[src/rtl/serial_bit_feeder_pkg.sv]
// serial_bit_feeder_pkg
// Shared definitions for the serial sequence-detector path: the feeder FSM
// state encoding and the default word width / bit period, so the feeder and
// the downstream detector agree on bit timing.
package serial_bit_feeder_pkg;

  // Feeder FSM state encoding. 2'b11 is illegal and recovers to ST_IDLE.
  localparam logic [1:0] ST_IDLE  = 2'b00;
  localparam logic [1:0] ST_SHIFT = 2'b01;
  localparam logic [1:0] ST_DONE  = 2'b10;

  // Common defaults: bits per word and clock cycles per bit.
  localparam int DEFAULT_WIDTH = 8;
  localparam int DEFAULT_DIV   = 4;

endpackage

[src/rtl/serial_bit_feeder_timer.sv]
// bit_period_timer
// DIV-modulo counter that marks the first and last cycle of each bit period.
// Ports:
//   clk   in  system clock, rising edge
//   rst   in  synchronous active-high reset
//   clear in  synchronous clear, holds the count at 0
//   en    in  count enable
//   first out count == 0
//   last  out count == DIV-1
module bit_period_timer #(
  parameter int DIV = 4
) (
  input  logic clk,
  input  logic rst,
  input  logic clear,
  input  logic en,
  output logic first,
  output logic last
);

  localparam int CW = (DIV > 1) ? $clog2(DIV) : 1;

  logic [CW-1:0] cnt;

  // Wraps back to 0 at DIV-1 so the count never passes the period end.
  always_ff @(posedge clk) begin
    if (rst || clear) begin
      cnt <= '0;
    end else if (en) begin
      if (cnt == CW'(DIV - 1)) cnt <= '0;
      else                     cnt <= cnt + CW'(1);
    end
  end

  assign first = (cnt == '0);
  assign last  = (cnt == CW'(DIV - 1));

endmodule

[src/rtl/serial_bit_feeder.sv]
// serial_bit_feeder
// Accepts a parallel word through a ready/load handshake and presents it
// MSB-first on x, holding each bit for DIV clock cycles. bit_tick strobes in
// the first cycle of every bit (detector clock enable); done pulses for one
// cycle after the last bit period.
// Handshake: a word is accepted on a rising edge where ready=1 and load=1;
// load while ready=0 is ignored and nothing is queued.
// Ports:
//   clk      in   system clock, rising edge
//   rst      in   synchronous active-high reset
//   din      in   parallel word, sampled only on an accepted load
//   load     in   load request
//   ready    out  high in IDLE
//   x        out  serial data, MSB first, 0 outside SHIFT
//   bit_tick out  first cycle of each bit on x
//   busy     out  high in SHIFT
//   done     out  one-cycle pulse after the last bit period
module serial_bit_feeder
  import serial_bit_feeder_pkg::*;
#(
  parameter int WIDTH = DEFAULT_WIDTH,
  parameter int DIV   = DEFAULT_DIV
) (
  input  logic             clk,
  input  logic             rst,
  input  logic [WIDTH-1:0] din,
  input  logic             load,
  output logic             ready,
  output logic             x,
  output logic             bit_tick,
  output logic             busy,
  output logic             done
);

  localparam int BW = (WIDTH > 1) ? $clog2(WIDTH) : 1;

  logic [1:0]       state;
  logic [WIDTH-1:0] shreg;
  logic [BW-1:0]    bitcnt;
  logic             first;
  logic             last;

  // Period counter is held at 0 outside SHIFT, so every word starts its
  // first bit on a fresh period.
  bit_period_timer #(.DIV(DIV)) u_timer (
    .clk   (clk),
    .rst   (rst),
    .clear (state != ST_SHIFT),
    .en    (state == ST_SHIFT),
    .first (first),
    .last  (last)
  );

  always_ff @(posedge clk) begin
    if (rst) begin
      state  <= ST_IDLE;
      shreg  <= '0;
      bitcnt <= '0;
    end else begin
      case (state)
        ST_IDLE: begin
          if (load) begin
            shreg  <= din;
            bitcnt <= '0;
            state  <= ST_SHIFT;
          end
        end
        ST_SHIFT: begin
          if (last) begin
            if (bitcnt == BW'(WIDTH - 1)) begin
              state <= ST_DONE;
            end else begin
              shreg  <= {shreg[WIDTH-2:0], 1'b0};
              bitcnt <= bitcnt + BW'(1);
            end
          end
        end
        ST_DONE: state <= ST_IDLE;
        default: state <= ST_IDLE;
      endcase
    end
  end

  // All outputs decode registered state only; nothing depends on load/din.
  assign ready    = (state == ST_IDLE);
  assign busy     = (state == ST_SHIFT);
  assign done     = (state == ST_DONE);
  assign x        = busy & shreg[WIDTH-1];
  assign bit_tick = busy & first;

endmodule
[config.mk]
export PLATFORM = ihp-sg13g2
export DESIGN_NAME = serial_bit_feeder
export DESIGN_NICKNAME = d
export VERILOG_FILES = /design/src/rtl/serial_bit_feeder_pkg.sv /design/src/rtl/serial_bit_feeder_timer.sv /design/src/rtl/serial_bit_feeder.sv
export SDC_FILE = /design/constraint.sdc
export NUM_CORES = 1
export LEC_CHECK = 0
export ABC_CLOCK_PERIOD_IN_PS = 1600
export BUFFER_PORTS_ARGS = -buffer_cell sg13g2_buf_2
export CAP_MARGIN = 30
export CORE_AREA = 20 20 83 86
export DETAILED_ROUTE_END_ITERATION = 8
export DIE_AREA = 0 0 103 106
export PLACE_DENSITY = 0.69
export SLEW_MARGIN = 30
export SYNTH_ARGS = -nofsm -noshare
export SYNTH_HDL_FRONTEND = slang
export SYNTH_HIERARCHICAL = 1
export SYNTH_SLANG_ARGS = --single-unit
[constraint.sdc]
create_clock -name clk -period 1.6 [get_ports clk]
set_clock_uncertainty 0.15 [all_clocks]
set_input_delay 0.16 -clock clk [delete_from_list [all_inputs] [get_ports clk]]
set_output_delay 0.16 -clock clk [all_outputs]
set_load 0.05 [all_outputs]
==> results of run 1 <==
[critical path: stages, from the launching register on]
cell      delay (ns)
dfrbpq_1        0.23
and2_1          0.12
mux2_1          0.11
nand3_1         0.24
buf_1           0.20
nor2b_1         0.10
nor3_1          0.09
[report_power, final]
| part | total (mW) | switching, mW | internal (mW) |
|---|---|---|---|
| Combinational | 0.0896 | 0.0463 | 0.0433 |
| Sequential | 0.536 | 0.00872 | 0.527 |
| Clock | 0.156 | 0.0921 | 0.0636 |
| Total | 0.782 | 0.147 | 0.634 |
[kinds of logic after synthesis]
kind of cell,count (synthesis),synth area share
AO/OA/AOI/OAI,6,0.0381
XOR/XNOR,2,0.0197
buffers and inverters,6,0.0308
flip-flops,15,0.498
multiplexers,9,0.111
other,2,0.00984
AND/OR/NAND/NOR,47,0.293
[what timing repair did]
item / 4_1_cts / 5_1_grt
hold buffers: 1 / 0
gates resized for setup: 0 / 0
hold endpoints to repair: 1 / 0
[registers in the layout (all words and copies together) (netlist names)]
| register | cells |
|---|---|
| bitcnt | 3 |
| shreg | 8 |
| state | 2 |
| u_timer/cnt | 2 |
[worst paths after layout]
check / to / slack, ns
setup / recovery: shreg[1]$_SDFFE_PP0P_ / 0.24
hold / removal: state[0]$_SDFFE_PP0P_ / 0.02
setup reg to reg: shreg[1]$_SDFFE_PP0P_ / 0.24
hold reg to reg: state[0]$_SDFFE_PP0P_ / 0.15
[cell type report]
type	instances	area, sq um
inverters	3	16.3
fillers	238	2000
clock buffers	5	45.4
tie cells	15	109
flip-flops and latches	15	735
clock inverters	1	5.44
multi-input cells	64	680
repair buffers	20	181
[per-stage QoR]
stage	setup WS, ns	hold slack [ns]	area [sq um]	total power [mW]
after detailed placement	0.258	0.137	1710	0.632
final	0.239	0.0164	1770	0.782
after CTS	0.229	0.0139	1770	0.787
after global placement	0.308	0.145	1710	0.630
after floorplan	0.251	0.0663	1570	0.608
after global routing	0.151	0.0214	1770	0.812
[synthesized netlist by cell type, types with 2 or more instances]
library cell	n
a21oi_1	4
mux2_1	9
dfrbpq_1	15
and2_1	5
nor2b_1	9
nor2_1	13
tiehi	2
nand3_1	3
buf_1	2
nor3_1	8
nor3_2	3
inv_1	3
[per-layer routing]
layer	vias to the layer above	global-route usage	routed length, microns
Metal3	2	0.0490	970
Metal2	258	0.0993	1440
Metal5	-	0	0
Metal1	361	-	-
Metal4	0	0	9
==> out/qor.yml, run 1 <==
routing:
  first_iter_violations: 25
  drtPass1Iterations: 4
  drc_errors: 0
  dr_total_vias: 621
  wl_per_cell_microns: 19.7
  antenna_left: 0
  routed_via_density: 5.05
  routed_wl_mm: 2.42
min_path:
  hold_class: "input port to flop"
  worstHoldPathCells: 3
  worstHoldStart: "load"
clocking:
  cts_setup_buffers: 0
  cts_buffers: 5
  clk-insertion-delay-late_ns: 0.20
  h-tree-depth: 2
  cts_root_buffer: "buf_2"
  cts_sinks: 15
  path_clk_slew_ns: 0.05
  cts_tree: "built"
  clk_path_buf_depth: 2
power:
  vdd_drop_max_uv: 3540
  powerDensity_nw_per_um2: 441
  p_leak_nw: 130
run_status:
  status: "finished, final reports clean"
floorplan:
  row_count: 16
  dieArea_sq_um: 10900
  core_sq_um: 3770
  die_h_microns: 106
  io-pin-count: 16
  start_util: 0.391
  dieWidth_microns: 103
  taps: 0
critical_path:
  crit_start: "u_timer/cnt[0]$_SDFFE_PP0P_"
  worst-path-max-fanout: 8
  cp.arrival_ns: 1.28
  rr_worst_depth: 6
  critPathRequiredTime_ns: 1.51
  end_kind: "flop"
  crit_type: "flop to flop"
  r2r-start: "u_timer/cnt[0]$_SDFFE_PP0P_"
  startpoint_type: "flop"
finish:
  area_growth_pct: 20.2
  drive_gt1_frac: 0.195
  final_util: 0.470
  nets: 135
  final_cell_mix: "buf_2 (20), dfrbpq_1 (15), tiehi (15)"
  n_antenna_cell: 0
  instances_no_fill: 123
  layout_commonest_cell: "buf_2"
placed_design:
  dpl.cell_count: 116
  place_congestion: 0.478
  post-dp-hpwl_mm: 1.85
  port_buffers: 15
synth:
  synth_top_area_frac: 0.498
  ys_warn_count: 4
  synth-main-ff-cell: "dfrbpq_1"
  synthesis.area_sq_um: 1480
  synth.distinct_cells: 23
  yosysTopAreaCell: "dfrbpq_1"
  seq_area_frac_synth: 0.498
  yosys-top-cells-area: "dfrbpq_1 (50%), mux2_1 (11%), nor2_1 (6.4%), nor2b_1 (5.5%), nor3_1 (4.9%)"
  syn_inst: 87
  synth-seq-cells: 15
  synth_area_per_cell_sq_um: 17.0
global_route:
  grt_pass1_vias: 664
  grt-ovfl-total: 0
  grt_max_degree: 9
  grtUsageTotal: 0.0352
  grt_first_pass_wirelength_mm: 3.95
  antenna_found_initial: 0
sta:
  rsz0062_at_grt: "no"
  period_needed_ns: 1.36
  timing.final.crit_share: 0.851
  finalHoldViolCount: 0
  timing.final.max_slew_violations: 0
  fmax_ghz: 0.735
  setup_tns_ns: 0
  relSlewSlack: 0.898
  tightest_slew_ns: 0.256
  setup_viol: 0
  drv_fanout: 0
job:
  max-cap-violations: 0
Note: power is estimated with default switching activity, not from simulation.
==> inputs of run 2 (changes only) <==
Settings changed: REMOVE_ABC_BUFFERS set to 1, SKIP_CTS_REPAIR_TIMING set to 1.
==> out/qor.yml, run 2 (synthesis gave the netlist of run 1 again) <==
run_status:
  status: "finished, final reports clean"  # unchanged
critical_path:
  reg2reg_to: "shreg[4]$_SDFFE_PP0P_"  # was shreg[1]$_SDFFE_PP0P_
  worst-r2r-setup-slack_ns: 0.36  # was 0.24 ns
  critPathRequiredTime_ns: 1.29  # was 1.51 ns
  path_depth: 4  # was 6
  startpoint_type: "flop"  # unchanged
  end_kind: "output pin"  # was flop
  slowest_stage: "dfrbpq_1"  # was nand3_1
  cpPeakStageDelay_ns: 0.27  # was 0.24 ns
  worst-path-max-fanout: 8  # unchanged
  cp.arrival_ns: 1.06  # was 1.28 ns
  r2r-start: "state[0]$_SDFFE_PP0P_"  # was u_timer/cnt[0]$_SDFFE_PP0P_
  cp_top_family: "simple AND/OR/NAND/NOR gates"  # unchanged
  rr_worst_depth: 5  # was 6
  crit_type: "flop to output pin"  # was flop to flop
  crit_buf_inv: 2  # was 1
  crit_path_cell_trace: "nand2b_1 > inv_1 > and2_1 > buf_2"  # was and2_1 > mux2_1 > nand3_1 > buf_1 > nor2b_1 > nor3_1
floorplan:
  start_util: 0.391  # unchanged
  die_h_microns: 106  # unchanged
  io-pin-count: 16  # unchanged
  dieWidth_microns: 103  # unchanged
  taps: 0  # unchanged
  row_count: 16  # unchanged
  dieArea_sq_um: 10900  # unchanged
  core_sq_um: 3770  # unchanged
routing:
  drc_errors: 0  # unchanged
  routed-wl-metal4_microns: 61  # was 9 microns
  drt-metal2-wl_mm: 1.38  # was 1.44 mm
  wl_metal3_microns: 980  # was 970 microns
  antenna_left: 0  # unchanged
  dr_total_vias: 643  # was 621
  routed_via_density: 5.27  # was 5.05
  wl_per_cell_microns: 19.8  # was 19.7 microns
  first_iter_violations: 37  # was 25
  drtPass1Iterations: 4  # unchanged
  routed_wl_mm: 2.42  # unchanged
job:
  max-cap-violations: 0  # unchanged
sta:
  drv_fanout: 0  # unchanged
  relSlewSlack: 0.922  # was 0.898
  timing.final.max_slew_violations: 0  # unchanged
  tightest_slew_ns: 0.196  # was 0.256 ns
  period_needed_ns: 1.37  # was 1.36 ns
  timing.final.crit_share: 0.855  # was 0.851
  setup_viol: 0  # unchanged
  rsz0062_at_grt: "no"  # unchanged
  fmax_ghz: 0.731  # was 0.735 GHz
  finalHoldViolCount: 0  # unchanged
  setup_tns_ns: 0  # unchanged
power:
  powerDensity_nw_per_um2: 440  # was 441 nW/um^2
  p_leak_nw: 131  # was 130 nW
  power_mw: 0.773  # was 0.782 mW
  vdd_drop_max_uv: 2670  # was 3540 uV
finish:
  regMostFlops: "shreg"  # unchanged
  final_cell_mix: "buf_2 (20), dfrbpq_1 (15), tiehi (15)"  # unchanged
  n_antenna_cell: 0  # unchanged
  layout_commonest_cell: "buf_2"  # unchanged
  drive_gt1_frac: 0.197  # was 0.195
  reg.largest.list: "shreg x8, bitcnt x3"  # unchanged
  nets: 134  # was 135
  largest_register_ffs: 8  # unchanged
  area_growth_pct: 19.1  # was 20.2%
global_route:
  grt-ovfl-total: 0  # unchanged
  antenna_found_initial: 0  # unchanged
  grt_max_degree: 9  # unchanged
  grtUsageTotal: 0.0355  # was 0.0352
  grt_pass1_vias: 656  # was 664
  grt_first_pass_wirelength_mm: 4.05  # was 3.95 mm
clocking:
  cts_buffers: 5  # unchanged
  cts_root_buffer: "buf_2"  # unchanged
  cts_sinks: 15  # unchanged
  clk-insertion-delay-late_ns: 0.18  # was 0.20 ns
  clk_path_buf_depth: 2  # unchanged
  path_clk_slew_ns: 0.05  # about the same
  h-tree-depth: 2  # unchanged
  cts_tree: "built"  # unchanged
placed_design:
  place_congestion: 0.486  # was 0.478
  post-dp-hpwl_mm: 1.93  # was 1.85 mm
  port_buffers: 15  # unchanged
min_path:
  hold_class: "input port to flop"  # unchanged
  worstHoldStart: "din[0]"  # was load
  hold_end: "shreg[0]$_SDFFE_PP0P_"  # was state[0]$_SDFFE_PP0P_
  worstHoldPathCells: 3  # unchanged
[run 2: cell count changes in the layout (fill, tap and decap cells not counted)]
cell,delta
dlygate4sd3_1,-1
[run 2: worst register-to-register path: stages, from the launching register on]
cell	delay, ns
dfrbpq_1	0.27
nand2b_1	0.19
buf_1	0.21
mux2_1	0.17
nor2_1	0.03
nor3_1	0.08
[run 2: stage by stage]
step                      cell area [sq um]  std cells  setup WS, ns   util  hold slack (ns)
after floorplan                        1540         97         0.140      -           0.0628
after global placement                 1710        116         0.403  0.452            0.143
after detailed placement               1710        116         0.370  0.452            0.149
after CTS                              1760        122         0.205  0.465         0.000170
after global routing                   1760        122         0.108  0.465          0.00270
final                                  1760        122         0.233  0.465          0.00968
[run 2: routing by layer]
layer,share of wire,vias up,GRT usage
Metal5,0,-,0
Metal4,0.025,0,0
Metal3,0.41,14,0.0487
Metal1,-,359,-
Metal2,0.57,270,0.102
[run 2: power breakdown]
group / switching (mW) / total, mW / internal (mW)
Combinational: 0.0470 / 0.0890 / 0.0420
Clock: 0.0843 / 0.148 / 0.0635
Sequential: 0.00840 / 0.536 / 0.528
[run 2: area by class of cell]
| type | count | area (sq um) |
|---|---|---|
| clock inverter | 1 | 5.44 |
| clock buffer | 5 | 45.4 |
| tie | 15 | 109 |
| sequential | 15 | 735 |
| fill | 235 | 2020 |
| timing repair buffer | 19 | 165 |
| multi-input combinational | 64 | 680 |
| inverter | 3 | 16.3 |
[run 2: worst max-delay path by stage]
stage	end	startpoint	slack [ns]
5_1_grt	x	state[0]$_SDFFE_PP0P_	0.11
3_3_place_gp	shreg[4]$_SDFFE_PP0P_	u_timer/cnt[0]$_SDFFE_PP0P_	0.40
3_5_place_dp	shreg[4]$_SDFFE_PP0P_	state[0]$_SDFFE_PP0P_	0.37
2_1_floorplan	bit_tick	state[0]$_SDFFE_PP0P_	0.14
6_report	bit_tick	state[0]$_SDFFE_PP0P_	0.23
4_1_cts	bit_tick	state[0]$_SDFFE_PP0P_	0.21
==> inputs of run 3 (changes only) <==
Settings changed: PLACE_DENSITY 0.69 to 0.64.
==> out/qor.yml, run 3 (synthesis gave the netlist of run 1 again) <==
sta:
  fin_hold_ws_ns: 0.0129  # was 0.00968 ns
  timing.final.crit_share: 0.855  # about the same
  tightest_slew_ns: 0.287  # was 0.196 ns
  worst_slack_ns: 0.232  # was 0.233 ns
  drv_fanout: 0  # unchanged
  relSlewSlack: 0.886  # was 0.922
  rsz0062_at_grt: "no"  # unchanged
  period_needed_ns: 1.37  # about the same
  fmax_ghz: 0.731  # about the same
  timing.final.max_slew_violations: 0  # unchanged
  setup_viol: 0  # unchanged
  setup_tns_ns: 0  # unchanged
  finalHoldViolCount: 0  # unchanged
placed_design:
  placed_area_sq_um: 1710  # unchanged
  dp_slack_ns: 0.223  # was 0.370 ns
  post-dp-hpwl_mm: 1.80  # was 1.93 mm
  port_buffers: 15  # unchanged
  place_congestion: 0.479  # was 0.486
routing:
  routed_wl_mm: 2.39  # was 2.42 mm
  drtPass1Iterations: 4  # unchanged
  wl_per_cell_microns: 19.5  # was 19.8 microns
  dr_total_vias: 651  # was 643
  drc_errors: 0  # unchanged
  routed_via_density: 5.34  # was 5.27
  antenna_left: 0  # unchanged
  first_iter_violations: 15  # was 37
finish:
  reg.largest.list: "shreg x8, bitcnt x3"  # unchanged
  fill_cells: 242  # was 235
  layout_commonest_cell: "buf_2"  # unchanged
  nets: 134  # unchanged
  multi_input_area_sq_um: 680  # unchanged
  n_antenna_cell: 0  # unchanged
  final_cell_mix: "buf_2 (20), dfrbpq_1 (15), tiehi (15)"  # unchanged
  largest_register_ffs: 8  # unchanged
  seq_area_sq_um: 735  # unchanged
  final_util: 0.465  # unchanged
  area_growth_pct: 19.1  # unchanged
  regMostFlops: "shreg"  # unchanged
  drive_gt1_frac: 0.197  # unchanged
  final_area_sq_um: 1760  # unchanged
floorplan:
  dieArea_sq_um: 10900  # unchanged
  dieWidth_microns: 103  # unchanged
  start_util: 0.391  # unchanged
  die_h_microns: 106  # unchanged
  row_count: 16  # unchanged
  io-pin-count: 16  # unchanged
  core_sq_um: 3770  # unchanged
  taps: 0  # unchanged
global_route:
  grt-ovfl-total: 0  # unchanged
  antenna_found_initial: 0  # unchanged
  grt_max_degree: 9  # unchanged
  grt_first_pass_wirelength_mm: 4.00  # was 4.05 mm
  grtUsageTotal: 0.0339  # was 0.0355
  grt_pass1_vias: 708  # was 656
clocking:
  cts_tree: "built"  # unchanged
  h-tree-depth: 2  # unchanged
  cts_buffers: 5  # unchanged
  cts_sinks: 15  # unchanged
  path_clk_slew_ns: 0.05  # about the same
  cts_root_buffer: "buf_2"  # unchanged
  clk-insertion-delay-late_ns: 0.18  # about the same
  clk_path_buf_depth: 2  # unchanged
critical_path:
  startpoint_type: "flop"  # unchanged
  cp.arrival_ns: 1.28  # was 1.06 ns
  end_kind: "flop"  # was output pin
  worst-path-max-fanout: 8  # unchanged
  crit_type: "flop to flop"  # was flop to output pin
  critPathRequiredTime_ns: 1.51  # was 1.29 ns
min_path:
  hold_class: "input port to flop"  # unchanged
power:
  powerDensity_nw_per_um2: 443  # was 440 nW/um^2
  vdd_drop_max_uv: 2200  # was 2670 uV
  p_leak_nw: 131  # about the same
run_status:
  status: "finished, final reports clean"  # unchanged
job:
  max-cap-violations: 0  # unchanged
## run 3: through the flow
| step | cells | power [mW] |
|---|---|---|
| after floorplan | 97 | 0.604 |
| after global placement | 116 | 0.631 |
| after detailed placement | 116 | 0.632 |
| after CTS | 122 | 0.783 |
| after global routing | 122 | 0.806 |
| final | 122 | 0.778 |
## run 3: cell type report
class,count,area share
flip-flops and latches,15,0.418
inverters,3,0.00930
clock buffers,5,0.0258
tie cells,15,0.0620
clock inverters,1,0.00310
multi-input cells,64,0.387
repair buffers,19,0.0940
## run 3: final timing paths
kind         slack, ns                   startpoint  depth (start not counted)               endpoint
min               0.01                       din[0]                          3  shreg[0]$_SDFFE_PP0P_
min reg2reg       0.15        state[1]$_SDFFE_PP0P_                          1  state[0]$_SDFFE_PP0P_
max               0.23  u_timer/cnt[0]$_SDFFE_PP0P_                          6  shreg[1]$_SDFFE_PP0P_
max reg2reg       0.23  u_timer/cnt[0]$_SDFFE_PP0P_                          6  shreg[1]$_SDFFE_PP0P_
## run 3: worst max-delay path, cell delays in order, from the launching register on
cell	delay [ns]
dfrbpq_1	0.23
and2_1	0.12
mux2_1	0.11
nand3_1	0.26
buf_1	0.19
nor2b_1	0.10
nor3_1	0.09
## run 3: routing by layer
metal,routed length [microns],global-route usage,share of wire,vias to the layer above
Metal1,-,-,-,358
Metal3,1060,0.0523,0.45,8
Metal4,44,0,0.018,0
Metal2,1280,0.0887,0.54,285
Metal5,0,0,0,-
## run 3: power breakdown
group	switching [mW]	internal, mW	total (mW)
Combinational	0.0467	0.0420	0.0888
Sequential	0.00893	0.528	0.537
Clock	0.0890	0.0637	0.153
Total	0.145	0.633	0.778
